--- config.mk ---
export PLATFORM = asap7
export DESIGN_NAME = pwm_gen_flat
export DESIGN_NICKNAME = d
export VERILOG_FILES = /design/src/rtl/pwm_pkg.sv /design/src/rtl/pwm_gen_if.sv /design/src/rtl/duty_shadow.sv /design/src/rtl/pwm_gen.sv /design/src/flat_wrapper.sv
export SDC_FILE = /design/constraint.sdc
export NUM_CORES = 1
export LEC_CHECK = 0
export ABC_CLOCK_PERIOD_IN_PS = 160
export BUFFER_PORTS_ARGS = -buffer_cell BUFx4_ASAP7_75t_R
export CAP_MARGIN = 10
export CORE_MARGIN = 2.5
export CORE_UTILIZATION = 47
export CORNER = BC
export DETAILED_ROUTE_END_ITERATION = 7
export PLACE_DENSITY = 0.74
export SLEW_MARGIN = 20
export SYNTH_ARGS = -nofsm -noshare
export SYNTH_HDL_FRONTEND = slang
export SYNTH_SLANG_ARGS = --single-unit
--- constraint.sdc ---
# times in ps, capacitances in fF
create_clock -name clock -period 160 [get_ports clock]
set_clock_uncertainty 15 [all_clocks]
set_input_delay 32 -clock clock [delete_from_list [all_inputs] [get_ports clock]]
set_output_delay 32 -clock clock [all_outputs]
set_load 1 [all_outputs]
--- src/rtl/pwm_pkg.sv ---
// Shared types and helpers for the PWM duty-cycle stage.
// The FSM state encoding and the period length live here so every file agrees on them.
package pwm_pkg;

   localparam int PWM_N_DEFAULT = 4;

   typedef enum logic [1:0] {
      OFF,
      ARM,
      RUN,
      DRAIN
   } pwm_state_t;

   // Last count value of a 2^n-clock period.
   function automatic int period_max(input int n);
      return (32'sd1 <<< n) - 32'sd1;
   endfunction

endpackage

--- src/rtl/pwm_gen_if.sv ---
// Bundle between the upstream counter/control side (master) and the PWM stage (slave).
interface pwm_gen_if
   import pwm_pkg::*;
#(
   parameter int N = PWM_N_DEFAULT
) ();

   logic [N-1:0] cnt;
   logic         enable;
   logic [N-1:0] duty;
   logic         duty_load;
   logic         pwm_out;
   logic         period_done;
   logic         duty_pending;
   logic         active;

   modport master (
      output cnt,
      output enable,
      output duty,
      output duty_load,
      input  pwm_out,
      input  period_done,
      input  duty_pending,
      input  active
   );

   modport slave (
      input  cnt,
      input  enable,
      input  duty,
      input  duty_load,
      output pwm_out,
      output period_done,
      output duty_pending,
      output active
   );

endinterface

--- src/rtl/duty_shadow.sv ---
// Double-buffered duty register: a pending value captured on load and an active value
// that only changes at a period start, with a same-cycle bypass for loads at the start.
module duty_shadow
   import pwm_pkg::*;
#(
   parameter int N = PWM_N_DEFAULT
) (
   input  logic         clock,
   input  logic         reset,
   input  logic         i_start,
   input  logic         i_load,
   input  logic [N-1:0] i_duty,
   output logic [N-1:0] o_eff_duty,
   output logic         o_pending
);

   logic [N-1:0] r_pend_duty;
   logic [N-1:0] r_act_duty;
   logic         r_pending;
   logic [N-1:0] w_start_duty;

   assign w_start_duty = i_load ? i_duty : r_pend_duty;
   assign o_eff_duty   = i_start ? w_start_duty : r_act_duty;
   assign o_pending    = r_pending;

   // The pending copy follows a bypassed load too, so a later start with no new load
   // re-applies the same value instead of resurrecting an older one.
   always_ff @(posedge clock) begin
      if (reset) begin
         r_pend_duty <= '0;
         r_act_duty  <= '0;
         r_pending   <= 1'b0;
      end else if (i_start) begin
         r_pend_duty <= w_start_duty;
         r_act_duty  <= w_start_duty;
         r_pending   <= 1'b0;
      end else if (i_load) begin
         r_pend_duty <= i_duty;
         r_pending   <= 1'b1;
      end
   end

endmodule

--- src/rtl/pwm_gen.sv ---
// PWM stage fed by a free-running counter: compares the count against a shadowed duty
// and gates the output with an FSM so periods start and end on the counter wrap.
module pwm_gen
   import pwm_pkg::*;
#(
   parameter int N = PWM_N_DEFAULT
) (
   input  logic     clock,
   input  logic     reset,
   pwm_gen_if.slave io_pwm
);

   localparam logic [N-1:0] P_MAX = N'(period_max(N));

   pwm_state_t   r_state;
   pwm_state_t   w_state_next;
   logic         r_pwm_out;
   logic         r_period_done;
   logic         w_cnt_zero;
   logic         w_cnt_max;
   logic         w_start;
   logic         w_running;
   logic         w_out_on;
   logic         w_pwm_next;
   logic         w_done_next;
   logic         w_pending;
   logic [N-1:0] w_eff_duty;

   assign w_cnt_zero = (io_pwm.cnt == '0);
   assign w_cnt_max  = (io_pwm.cnt == P_MAX);
   assign w_running  = (r_state == RUN) || (r_state == DRAIN);
   assign w_start    = w_cnt_zero && (r_state != OFF);

   duty_shadow #(
      .N(N)
   ) u_duty_shadow (
      .clock      (clock),
      .reset      (reset),
      .i_start    (w_start),
      .i_load     (io_pwm.duty_load),
      .i_duty     (io_pwm.duty),
      .o_eff_duty (w_eff_duty),
      .o_pending  (w_pending)
   );

   // Dropping enable on the last count of a period has already completed it, so RUN
   // goes straight to OFF there rather than draining a whole extra period.
   always_comb begin
      w_state_next = r_state;
      case (r_state)
         OFF: begin
            if (io_pwm.enable) w_state_next = ARM;
         end
         ARM: begin
            if (!io_pwm.enable)  w_state_next = OFF;
            else if (w_cnt_zero) w_state_next = RUN;
         end
         RUN: begin
            if (!io_pwm.enable) w_state_next = w_cnt_max ? OFF : DRAIN;
         end
         DRAIN: begin
            if (io_pwm.enable)  w_state_next = RUN;
            else if (w_cnt_max) w_state_next = OFF;
         end
         default: w_state_next = OFF;
      endcase
   end

   // Gating on the next state lets the ARM->RUN wrap cycle produce the first high clock,
   // so the first output period is full length.
   assign w_out_on    = (w_state_next == RUN) || (w_state_next == DRAIN);
   assign w_pwm_next  = w_out_on && (io_pwm.cnt < w_eff_duty);
   assign w_done_next = w_running && w_cnt_max;

   always_ff @(posedge clock) begin
      if (reset) begin
         r_state       <= OFF;
         r_pwm_out     <= 1'b0;
         r_period_done <= 1'b0;
      end else begin
         r_state       <= w_state_next;
         r_pwm_out     <= w_pwm_next;
         r_period_done <= w_done_next;
      end
   end

   assign io_pwm.pwm_out      = r_pwm_out;
   assign io_pwm.period_done  = r_period_done;
   assign io_pwm.duty_pending = w_pending;
   assign io_pwm.active       = w_running;

endmodule

--- src/flat_wrapper.sv ---
// flat-port wrapper written by rule: the top's interface ports become plain ports
module pwm_gen_flat import pwm_pkg::*;
#(
   parameter int N = PWM_N_DEFAULT
)
  (clock, reset, io_pwm_cnt, io_pwm_enable, io_pwm_duty, io_pwm_duty_load, io_pwm_pwm_out, io_pwm_period_done, io_pwm_duty_pending, io_pwm_active);
  pwm_gen_if #(.N(N)) io_pwm_i ();
  input  logic clock;
  input  logic reset;
  input wire logic [$bits(io_pwm_i.cnt)-1:0] io_pwm_cnt;
  input wire logic [$bits(io_pwm_i.enable)-1:0] io_pwm_enable;
  input wire logic [$bits(io_pwm_i.duty)-1:0] io_pwm_duty;
  input wire logic [$bits(io_pwm_i.duty_load)-1:0] io_pwm_duty_load;
  output wire logic [$bits(io_pwm_i.pwm_out)-1:0] io_pwm_pwm_out;
  output wire logic [$bits(io_pwm_i.period_done)-1:0] io_pwm_period_done;
  output wire logic [$bits(io_pwm_i.duty_pending)-1:0] io_pwm_duty_pending;
  output wire logic [$bits(io_pwm_i.active)-1:0] io_pwm_active;
  assign io_pwm_i.cnt = io_pwm_cnt;
  assign io_pwm_i.enable = io_pwm_enable;
  assign io_pwm_i.duty = io_pwm_duty;
  assign io_pwm_i.duty_load = io_pwm_duty_load;
  assign io_pwm_pwm_out = io_pwm_i.pwm_out;
  assign io_pwm_period_done = io_pwm_i.period_done;
  assign io_pwm_duty_pending = io_pwm_i.duty_pending;
  assign io_pwm_active = io_pwm_i.active;
  pwm_gen #(.N(N)) u_core (.clock(clock), .reset(reset), .io_pwm(io_pwm_i));
endmodule
* Yosys cells after proc, flatten, opt, wreduce, memory -nomap -nowiden
Cells that the tools add are included.
** Cells by class
- Eq/ne operators :: 6
- Magnitude comparators :: 1
- Reduce and logical (&&, ||, !) cells :: 9
- Muxes and demuxes :: 10
** Operators with widths (number)
- 2-to-1 mux 2 bit :: 7
- == test 2 bit, second input constant :: 4
- 2-to-1 mux 4 bit :: 2
- one-hot mux 2 bit (4 select lines) :: 1
- == test 4 bit, second input constant :: 1
- logical NOT 4 bit :: 1
- less-than comparator 4 bit :: 1
- logical AND 1 bit :: 3
- == test 2 x 1 -> 1 bit, second input constant :: 1
- logical NOT 2 bit :: 1
- logical OR 1 bit :: 2
- nonzero test 2 bit :: 1
- OR reduction 2 bit :: 1
** Word-level totals
- Flip-flop bits (word level) :: 13
- Input port bits :: 12
- Word-level logic and storage cells :: 32
- Output and inout bits :: 4

* Logic depth before layout (Yosys ltp)
Gate-level depths: netlist of run 1.
- Depth in word-level cells :: 7
- Gate-level depth with buffers :: 5

* By module
Synthesis of run 1 repeated with hierarchy kept, for this count alone.
** Second synthesis, totals
- Cells, all modules :: 72
- Area total of the unflattened synthesis :: 9.521 um^2
** Modules (own cells, without submodules)
- duty_shadow :: area each 5.890 um^2, cells an instance 39, instances 1
- pwm_gen :: area each 3.630 um^2, cells an instance 33, instances 1

* Worst setup path after synthesis of run 1
OpenSTA, ideal clock, no wires.
- Path kind :: input -> register
- Start point :: input port io_pwm_cnt[0]
- End point :: register u_core.r_pwm_out, in the netlist u_core.io_pwm.pwm_out
- Data arrival time :: 142.2 ps
- Path slack :: -12.4 ps
- Required time :: 129.9 ps
- Stages :: 5
- Path through :: OR4x1 > BUFx6f > OR3x4 > AOI211x1 > OA31x2
** Between the ends
- Longest elaborated chain between the ends :: 7
** RTL lines
- from (decl) :: line flat_wrapper.sv:10 : input wire logic [$bits(io_pwm_i.cnt)-1:0] io_pwm_cnt;
- == test 4 bit or logical NOT 4 bit (tied branches) :: line pwm_gen.sv:30, pwm_gen.sv:29
- 2-to-1 mux 2 bit, on equally long branches :: line pwm_gen.sv:63, pwm_gen.sv:56, pwm_gen.sv:59
- 2-to-1 mux 2 bit, on equally long branches :: line pwm_gen.sv:62, pwm_gen.sv:55, pwm_gen.sv:59
- one-hot mux 2 bit (4 select lines) :: line pwm_gen.sv:50 : case (r_state)
- == test 2 bit :: line pwm_gen.sv:71 : assign w_out_on = (w_state_next == RUN) || (w_state_next == DRAIN);
- logical OR 1 bit :: line pwm_gen.sv:71
- logical AND 1 bit (*) :: line pwm_gen.sv:72 : assign w_pwm_next = w_out_on && (io_pwm.cnt < w_eff_duty);
- to (signal assigned) :: line pwm_gen.sv:82 : r_pwm_out <= w_pwm_next;
- to (decl) :: line pwm_gen.sv:17 : logic r_pwm_out;
Mark *: on every way between the ends. The rest lies on a longest branch, timed or not.
A chain may end at the register's enable or synchronous reset.

* Worst setup path after layout of run 1
- Start point :: input port io_pwm_cnt[1]
- End point :: register u_core.r_pwm_out, in the netlist u_core.io_pwm.pwm_out
The elaborated chain is that of the path after synthesis.

==> impl_metrics.json, run 1 <==
{
  "route.antenna.remaining_nets": 0,
  "finalCriticalPeriod_ps": 157,
  "synth_cell_type_count": 23,
  "grt_usage": 0.0259,
  "fin_crit_sh": 0.984,
  "register_area_sq_um": 3.79,
  "ys_async_sr_fraction": 0,
  "crit_arrival_ps": 165,
  "gp_congestion": 0.482,
  "fp.dieH_um": 9.47,
  "grt_pass1_vias": 696,
  "yosys.area.top_type_share": 0.404,
  "synthFlopType": "DFFHQNx1",
  "nFillCells": 95,
  "first_iter_violations": 12,
  "pwr_density_cell_nw_per_um2": 18600,
  "path_class": "in -> reg",
  "clock-sinks": 13,
  "ys_ff_latch": 13,
  "ioPinCount": 16,
  "fmax_mhz": 6350,
  "cts_root_buf": "BUFx2",
  "yosysWarnings": 1,
  "synth_area_sq_um": 9.39,
  "layout.nets": 114,
  "grt_first_pass_wirelength_um": 298,
  "hold_violations": 0,
  "syn-instance-count": 67,
  "relSlewSlack": 0.889,
  "place_ws_ps": -34.1,
  "dpl-instance-area_sq_um": 12.9,
  "dieArea_sq_um": 89.7,
  "final_util": 0.748,
  "grt_overflow_total": 0,
  "cts-htree-levels": 1,
  "cts_tree": "built",
  "final_cell_area_sq_um": 13.4,
  "path_max_fanout": 7,
  "clk_latency_ps": 31,
  "grt_start_max_net_pins": 9,
  "clkTransAtPathRegs_ps": 18,
  "antenna_cells": 0,
  "synthesis.nets": 79,
  "syn_area_per_cell_sq_um": 0.140,
  "io_buffers": 15,
  "drv_slew": 0,
  "fin_ws_ps": 2.61,
  "die_x_um": 9.47,
  "routedWlPerCell_um": 1.40,
  "yosysTopAreaCell": "DFFHQNx1",
  "outcome": "complete, no violations",
  "setup_viol": 0,
  "synth_common_cells": "DFFHQNx1 (13), INVx1 (8), OA21x2 (6), AOI211x1 (5), NOR2x1 (5)",
  "totalPowerFinal_uw": 249,
  "setup_tns_ps": 0,
  "num_vias": 713,
  "placementRows": 15,
  "synth.most_common_cell": "DFFHQNx1",
  "core_sq_um": 17.9,
  "drcViolationCount": 0,
  "drive_gt1_frac": 0.554,
  "cts_inserted_buffers": 3,
  "first_pass_iters": 4,
  "p_leak_nw": 8.93,
  "worst_pin_slew_ps": 35.5,
  "ys_top_cells_by_area": "DFFHQNx1 (40%), AOI211x1 (9.3%), OA21x2 (6.5%), NOR2x1 (4.7%), AOI21x1 (3.7%)",
  "critPathCaptureType": "flop",
  "synthToLayoutAreaGrowth_pct": 42.8,
  "drv_cap": 0,
  "dp_hpwl_um": 160,
  "critPathRequiredTime_ps": 168,
  "yosysSeqAreaShare": 0.404,
  "start_util": 0.524,
  "rsz0062_at_grt": "yes",
  "start_kind": "input port",
  "min_path_type": "in -> reg",
  "ir_drop_mv": 5.99,
  "viasPerCell": 5.44,
  "multiInputGateArea_sq_um": 4.96,
  "routed_wirelength_um": 184,
  "cts_buffer_depth": 2
}
-- critical path, cell delays in order --
cell	delay [ps]
BUFx4	17
OR4x1	40
BUFx3	22
OAI21x1	11
AO33x2	23
OA31x2	19
-- placed cells by master, fill, tap and decap left out, drive strengths merged --
cell type / n
AND3: 3
AND2: 4
MAJ: 1
OA31: 1
AOI211: 5
NAND2: 2
OA211: 2
AOI21: 3
OAI21: 2
OR2: 1
OR4: 3
AO33: 1
NOR2: 5
BUF: 37
AND4: 1
OA21: 6
INV: 8
DFFHQN: 13
OR3: 2
AO21: 1
-- layout make-up --
cell class,count,area share
sequential,13,0.283
tap,30,0.0652
inverter,8,0.0272
timing repair buffer,33,0.234
clock buffer,4,0.0217
multi-input combinational,43,0.370
-- where the power goes --
group | switching (mW) | internal [mW]
Sequential | 0.00176 | 0.126
Combinational | 0.0198 | 0.0273
Clock | 0.0407 | 0.0333
Total | 0.0622 | 0.187
-- through the flow --
| stage | std cells | hold WS (ps) |
|---|---|---|
| floorplan | 67 | 24.4 |
| global placement | 125 | 29.8 |
| detailed placement | 125 | 32.0 |
| CTS | 130 | 0.0873 |
| global route | 131 | 7.74 |
| finish | 131 | 8.89 |
-- state kept, by name, summed over array words and instances (netlist names) --
name and cells:
u_core.u_duty_shadow.r_act_duty 4, u_core.u_duty_shadow.r_pend_duty 4, u_core.r_state 2, u_core.io_pwm.period_done 1
u_core.io_pwm.pwm_out 1, u_core.u_duty_shadow.o_pending 1
-- metal layers --
layer  track usage  routed length (um)  share of wire  vias to the layer above
M6               0                   0              0                        0
M3          0.0427                  72           0.39                       46
M1               -                   -              -                      303
M7               0                   0              0                        -
M4          0.0164                  23           0.13                       10
M5          0.0111                  10          0.054                        0
M2          0.0573                  77           0.42                      354
-- repair_timing --
action                                  CTS  global route
hold buffers                              0             1
resized for setup                         2             1
setup buffers                             1             0
endpoints found under the setup margin    1             1
hold endpoints to repair                  0             2
-- cells by family (layout without fill, tap and decap cells) --
group | after synthesis | in the layout | synth area share
AND/OR/NAND/NOR | 21 | 21 | 0.220
AO/OA/AOI/OAI | 21 | 21 | 0.293
flip-flops | 13 | 13 | 0.404
buffers and inverters | 11 | 45 | 0.0683
adder cells (fa/ha/maj) | 1 | 1 | 0.0140
-- path summary, 6_finish.rpt --
kind,startpoint,endpoint,slack [ps],cells past startpoint
min,io_pwm_enable,u_core.r_state[0],9,3
max reg2reg,u_core.r_state[1],u_core.io_pwm.pwm_out,4,4
min reg2reg,u_core.u_duty_shadow.r_act_duty[0],u_core.u_duty_shadow.r_act_duty[0],31,2
max,io_pwm_cnt[1],u_core.io_pwm.pwm_out,3,6
Note: power is estimated with default switching activity, not from simulation.
==> run 2, diff against run 1 <==
--- a/config.mk
+++ b/config.mk
@@ -5,14 +5,14 @@
 export SDC_FILE = /design/constraint.sdc
 export NUM_CORES = 1
 export LEC_CHECK = 0
-export ABC_CLOCK_PERIOD_IN_PS = 160
+export ABC_CLOCK_PERIOD_IN_PS = 190
 export BUFFER_PORTS_ARGS = -buffer_cell BUFx4_ASAP7_75t_R
 export CAP_MARGIN = 10
 export CORE_MARGIN = 2.5
-export CORE_UTILIZATION = 47
+export CORE_UTILIZATION = 50
 export CORNER = BC
 export DETAILED_ROUTE_END_ITERATION = 7
-export PLACE_DENSITY = 0.74
+export PLACE_DENSITY = 0.75
 export SLEW_MARGIN = 20
 export SYNTH_ARGS = -nofsm -noshare
 export SYNTH_HDL_FRONTEND = slang
==> constraint.sdc (replaced) <==
# times in ps, capacitances in fF
create_clock -name clock -period 190 [get_ports clock]
set_clock_uncertainty 15 [all_clocks]
set_input_delay 38 -clock clock [delete_from_list [all_inputs] [get_ports clock]]
set_output_delay 38 -clock clock [all_outputs]
set_load 1 [all_outputs]
==> run 2 against run 1 <==
  * First-iteration DRC count grew 58%
  * Critical path depth decreased by 3
  * Clock power shrank 17%
  * Final area shrank 6.2%
  * Core utilization decreased by 2.0 points
  * Routed wire length decreased by 5.4%
  * Flip-flop and latch count stayed put
  * Register-to-register slack better by 25 ps
  * Non-clock buffer count fell by 9
  * Clock-buffer cell count unchanged
  * Critical endpoint is now io_pwm_active
==> impl_metrics.json, run 2 (synthesis results as in run 1) <==
{
  "fmax_mhz": 5870,
  "comb_power_share": 0.172,
  "path_class": "reg -> out",
  "fp.dieH_um": 9.33,
  "io_buffers": 15,
  "outcome": "complete, no violations",
  "sw_frac_of_total": 0.248,
  "rsz0062_at_grt": "no",
  "relSlewSlack": 0.849,
  "core_sq_um": 17.3,
  "layout.nets": 105,
  "die_x_um": 9.33,
  "r2r_cells": 4,
  "drv_cap": 0,
  "cts-htree-levels": 1,
  "drive_gt1_frac": 0.500,
  "clkTransAtPathRegs_ps": 18,
  "route.antenna.remaining_nets": 0,
  "ir_drop_mv": 5.14,
  "min_path_type": "in -> reg",
  "totalPowerFinal_uw": 205,
  "dieArea_sq_um": 87.1,
  "internal_power_uw": 154,
  "route.m4.wl_um": 13,
  "pwr_density_cell_nw_per_um2": 16300,
  "holdWs_ps": 6.17,
  "cts_buffer_depth": 2,
  "ioPinCount": 16,
  "fin_crit_sh": 0.896,
  "routed_wirelength_um": 174,
  "p_clk_frac": 0.301,
  "worst_pin_slew_ps": 48.4,
  "setup_viol": 0,
  "hold_buffers": 0,
  "start_kind": "flop",
  "wl_m2_um": 64,
  "first_pass_iters": 3,
  "drv_slew": 0,
  "finalCriticalPeriod_ps": 170,
  "ctsResizeCount": 0,
  "grt_first_pass_wirelength_um": 290,
  "final_common_cell": "BUFx4",
  "viasPerCell": 5.45,
  "crit_arrival_ps": 117,
  "antenna_cells": 0,
  "grt_overflow_total": 0,
  "p_sw_uw": 50.8,
  "postCtsSetupRepairBufs": 0,
  "start_util": 0.543,
  "cts_inserted_buffers": 3,
  "drcViolationCount": 0,
  "placementRows": 15,
  "p_leak_nw": 7.94,
  "r2r_start": "u_core.r_state[0]",
  "holdCritStartpoint": "reset",
  "final_cell_mix": "BUFx4 (15), DFFHQNx1 (13), BUFx3 (9)",
  "critPathRequiredTime_ps": 137,
  "gp_congestion": 0.478,
  "cts_root_buf": "BUFx2",
  "whs_path_depth": 2,
  "sequentialPowerShare": 0.527,
  "grt_usage": 0.0263,
  "first_iter_violations": 19,
  "hold_violations": 0,
  "holdPathEnd": "u_core.r_state[0]",
  "clock-sinks": 13,
  "num_vias": 665,
  "cts_tree": "built",
  "grt_start_max_net_pins": 10,
  "rr_endpoint": "u_core.io_pwm.pwm_out",
  "clk_latency_ps": 31,
  "critPathCaptureType": "primary output",
  "largestRegisters": "u_core.u_duty_shadow.r_act_duty (4), u_core.u_duty_shadow.r_pend_duty (4), u_core.r_state (2)",
  "synthToLayoutAreaGrowth_pct": 34.0,
  "path_max_fanout": 4,
  "r2r_slack_ps": 30,
  "routedWlPerCell_um": 1.43,
  "grt_pass1_vias": 685,
  "wl_m3_um": 80,
  "dp_hpwl_um": 150
}
-- run 2: changes by cell type in the layout (fill, tap and decap cells not counted) --
cell    delta
INVx1      +1
BUFx4      +1
BUFx3      -8
BUFx6f     -1
BUFx2      -1
INVx2      -1
-- run 2: layout make-up --
type / count / area [sq um]
tap: 30 / 0.875
sequential: 13 / 3.79
fill: 89 / 4.69
inverter: 8 / 0.350
multi-input combinational: 43 / 4.96
timing repair buffer: 24 / 2.32
clock buffer: 4 / 0.292
-- run 2: worst max-delay path by stage --
stage                      start                    end  cells after the start  slack [ps]
6_report       u_core.r_state[1]          io_pwm_active                      3          20
2_1_floorplan      io_pwm_cnt[0]  u_core.io_pwm.pwm_out                      5          12
3_3_place_gp       io_pwm_cnt[0]  u_core.io_pwm.pwm_out                      6         -14
5_1_grt        u_core.r_state[1]          io_pwm_active                      3          14
4_1_cts        u_core.r_state[1]          io_pwm_active                      3          19
3_5_place_dp       io_pwm_cnt[0]  u_core.io_pwm.pwm_out                      6         -16
-- run 2: worst max-delay path, cell delays in order (launching register included) --
cell and delay (ps):
DFFHQNx1 43, BUFx3 18, INVx1 7, BUFx4 19
-- run 2: power groups by stage --
stage / Clock [mW] / Combinational, mW / Sequential [mW]
2_1_floorplan: 0 / 0.0208 / 0.111
6_report: 0.0615 / 0.0352 / 0.108
4_1_cts: 0.0625 / 0.0354 / 0.108
3_5_place_dp: 0 / 0.0352 / 0.112
3_3_place_gp: 0 / 0.0350 / 0.112
5_1_grt: 0.0665 / 0.0367 / 0.108
-- run 2: stage by stage --
step	cell area (sq um)	utilization	TNS [ps]	setup slack, ps	instances
final	12.6	0.728	0	19.8	122
after global routing	12.6	0.728	0	14.2	122
after CTS	12.6	0.728	0	19.1	122
after detailed placement	12.3	0.711	-21.4	-15.9	118
after global placement	12.3	0.711	-17.3	-14.2	118
after floorplan	9.39	-	0	11.6	67
-- run 2: metal layers --
metal / up-vias / track usage / share of wire
M1: 285 / - / -
M2: 333 / 0.0499 / 0.37
M3: 33 / 0.0487 / 0.46
M4: 14 / 0.0130 / 0.075
M5: 0 / 0.0182 / 0.092
M6: 0 / 0 / 0
M7: - / 0 / 0
==> run 3, diff against run 2 <==
--- a/config.mk
+++ b/config.mk
@@ -5,7 +5,7 @@
 export SDC_FILE = /design/constraint.sdc
 export NUM_CORES = 1
 export LEC_CHECK = 0
-export ABC_CLOCK_PERIOD_IN_PS = 190
+export ABC_CLOCK_PERIOD_IN_PS = 170
 export BUFFER_PORTS_ARGS = -buffer_cell BUFx4_ASAP7_75t_R
 export CAP_MARGIN = 10
 export CORE_MARGIN = 2.5
==> constraint.sdc (replaced) <==
# times in ps, capacitances in fF
create_clock -name clock -period 170 [get_ports clock]
set_clock_uncertainty 15 [all_clocks]
set_input_delay 34 -clock clock [delete_from_list [all_inputs] [get_ports clock]]
set_output_delay 34 -clock clock [all_outputs]
set_load 1 [all_outputs]
==> run 3 against run 2 <==
  * Total power up 14%
  * Setup slack worse by 14 ps
  * Non-clock buffer count up 5
  * Flip-flop and latch count is the same
  * Critical path depth is the same
==> impl_metrics.json, run 3 (synthesis results as in run 1) <==
{
  "outcome": "complete, no violations",
  "clock-sinks": 13,
  "grt_start_max_net_pins": 11,
  "layout.nets": 110,
  "viasPerCell": 5.53,
  "fp.dieH_um": 9.33,
  "gp_congestion": 0.483,
  "ir_drop_mv": 5.50,
  "start_kind": "flop",
  "crit_arrival_ps": 115,
  "grt_first_pass_wirelength_um": 306,
  "min_path_type": "in -> reg",
  "drive_gt1_frac": 0.526,
  "first_iter_violations": 26,
  "cts_buffer_depth": 2,
  "fmax_mhz": 6090,
  "core_sq_um": 17.3,
  "die_x_um": 9.33,
  "place_ws_ps": -23.5,
  "final_cell_mix": "BUFx4 (15), BUFx3 (13), DFFHQNx1 (13)",
  "setup_viol": 0,
  "multiInputGateArea_sq_um": 4.96,
  "placementRows": 15,
  "largestRegisters": "u_core.u_duty_shadow.r_act_duty (4), u_core.u_duty_shadow.r_pend_duty (4), u_core.r_state (2)",
  "ctsResizeCount": 0,
  "pwr_density_cell_nw_per_um2": 17800,
  "path_class": "reg -> out",
  "relSlewSlack": 0.906,
  "finalCriticalPeriod_ps": 164,
  "first_pass_iters": 3,
  "register_area_sq_um": 3.79,
  "crit_path_max_incr_delay_ps": 43,
  "critPathSlowestCell": "DFFHQNx1",
  "ioPinCount": 16,
  "clkTransAtPathRegs_ps": 18,
  "critPathRequiredTime_ps": 121,
  "drv_cap": 0,
  "dpl-instance-area_sq_um": 12.7,
  "holdCritStartpoint": "reset",
  "dieArea_sq_um": 87.1,
  "grt_usage": 0.0282,
  "worstPathCellList": "BUFx3 > INVx1 > BUFx4",
  "routed_wirelength_um": 186,
  "num_vias": 702,
  "io_buffers": 15,
  "cts-htree-levels": 1,
  "clk_latency_ps": 31,
  "fin_crit_sh": 0.967,
  "r2r_start": "u_core.r_state[0]",
  "grt_overflow_total": 0,
  "cts_tree": "built",
  "routedWlPerCell_um": 1.46,
  "antenna_cells": 0,
  "rsz0062_at_grt": "no",
  "cts_inserted_buffers": 3,
  "drv_slew": 0,
  "grt_pass1_vias": 740,
  "path_max_fanout": 2,
  "route.antenna.remaining_nets": 0,
  "cts_root_buf": "BUFx2",
  "start_util": 0.543,
  "crit_start": "u_core.r_state[1]",
  "final_common_cell": "BUFx4",
  "nFillCells": 82,
  "dp_hpwl_um": 158,
  "fin_ws_ps": 5.67,
  "drcViolationCount": 0,
  "p_leak_nw": 8.62,
  "hold_buffers": 0,
  "final_cell_area_sq_um": 13.1,
  "postCtsSetupRepairBufs": 0,
  "synthToLayoutAreaGrowth_pct": 39.3,
  "critPathCaptureType": "primary output",
  "worst_pin_slew_ps": 29.9,
  "hold_violations": 0
}
[run 3: final cells by class]
cell class | instances | share of cell area
Multi-Input combinational cell | 43 | 0.379
Sequential cell | 13 | 0.290
Timing Repair Buffer | 29 | 0.215
Tap cell | 30 | 0.0669
Inverter | 8 | 0.0268
Clock buffer | 4 | 0.0223
[run 3: path summary, 6_finish.rpt]
| path | end | slack (ps) | cells past startpoint |
|---|---|---|---|
| worst max-delay path | io_pwm_active | 6 | 3 |
| worst min-delay path | u_core.r_state[1] | 3 | 2 |
| worst max register to register | u_core.io_pwm.pwm_out | 12 | 4 |
| worst min register to register | u_core.u_duty_shadow.r_act_duty[0] | 30 | 2 |
[run 3: where the power goes]
group | internal [mW] | switching [mW]
logic | 0.0236 | 0.0180
clock network | 0.0313 | 0.0397
registers | 0.119 | 0.00178
total | 0.174 | 0.0596
[run 3: worst max-delay path: cells and delay by family, from the launching register on]
kind,cells,cell delay [ps]
DFF,1,43
buffers and inverters,3,41
[run 3: per-layer routing]
metal	up-vias	routed length, um	track usage
M1	295	-	-
M2	357	65	0.0491
M3	32	84	0.0525
M4	18	16	0.0157
M5	0	19	0.0220
M6	0	0	0
M7	-	0	0
[run 3: through the flow]
stage / hold slack (ps) / power, mW / util / cells / TNS (ps)
after detailed placement: 30.2 / 0.166 / 0.735 / 122 / -37.5
after global routing: 2.86 / 0.239 / 0.757 / 127 / 0
final: 2.98 / 0.233 / 0.757 / 127 / 0
after global placement: 29.6 / 0.166 / 0.735 / 122 / -34.1
after CTS: 2.35 / 0.233 / 0.752 / 126 / 0
after floorplan: 26.4 / 0.148 / - / 67 / -3.99
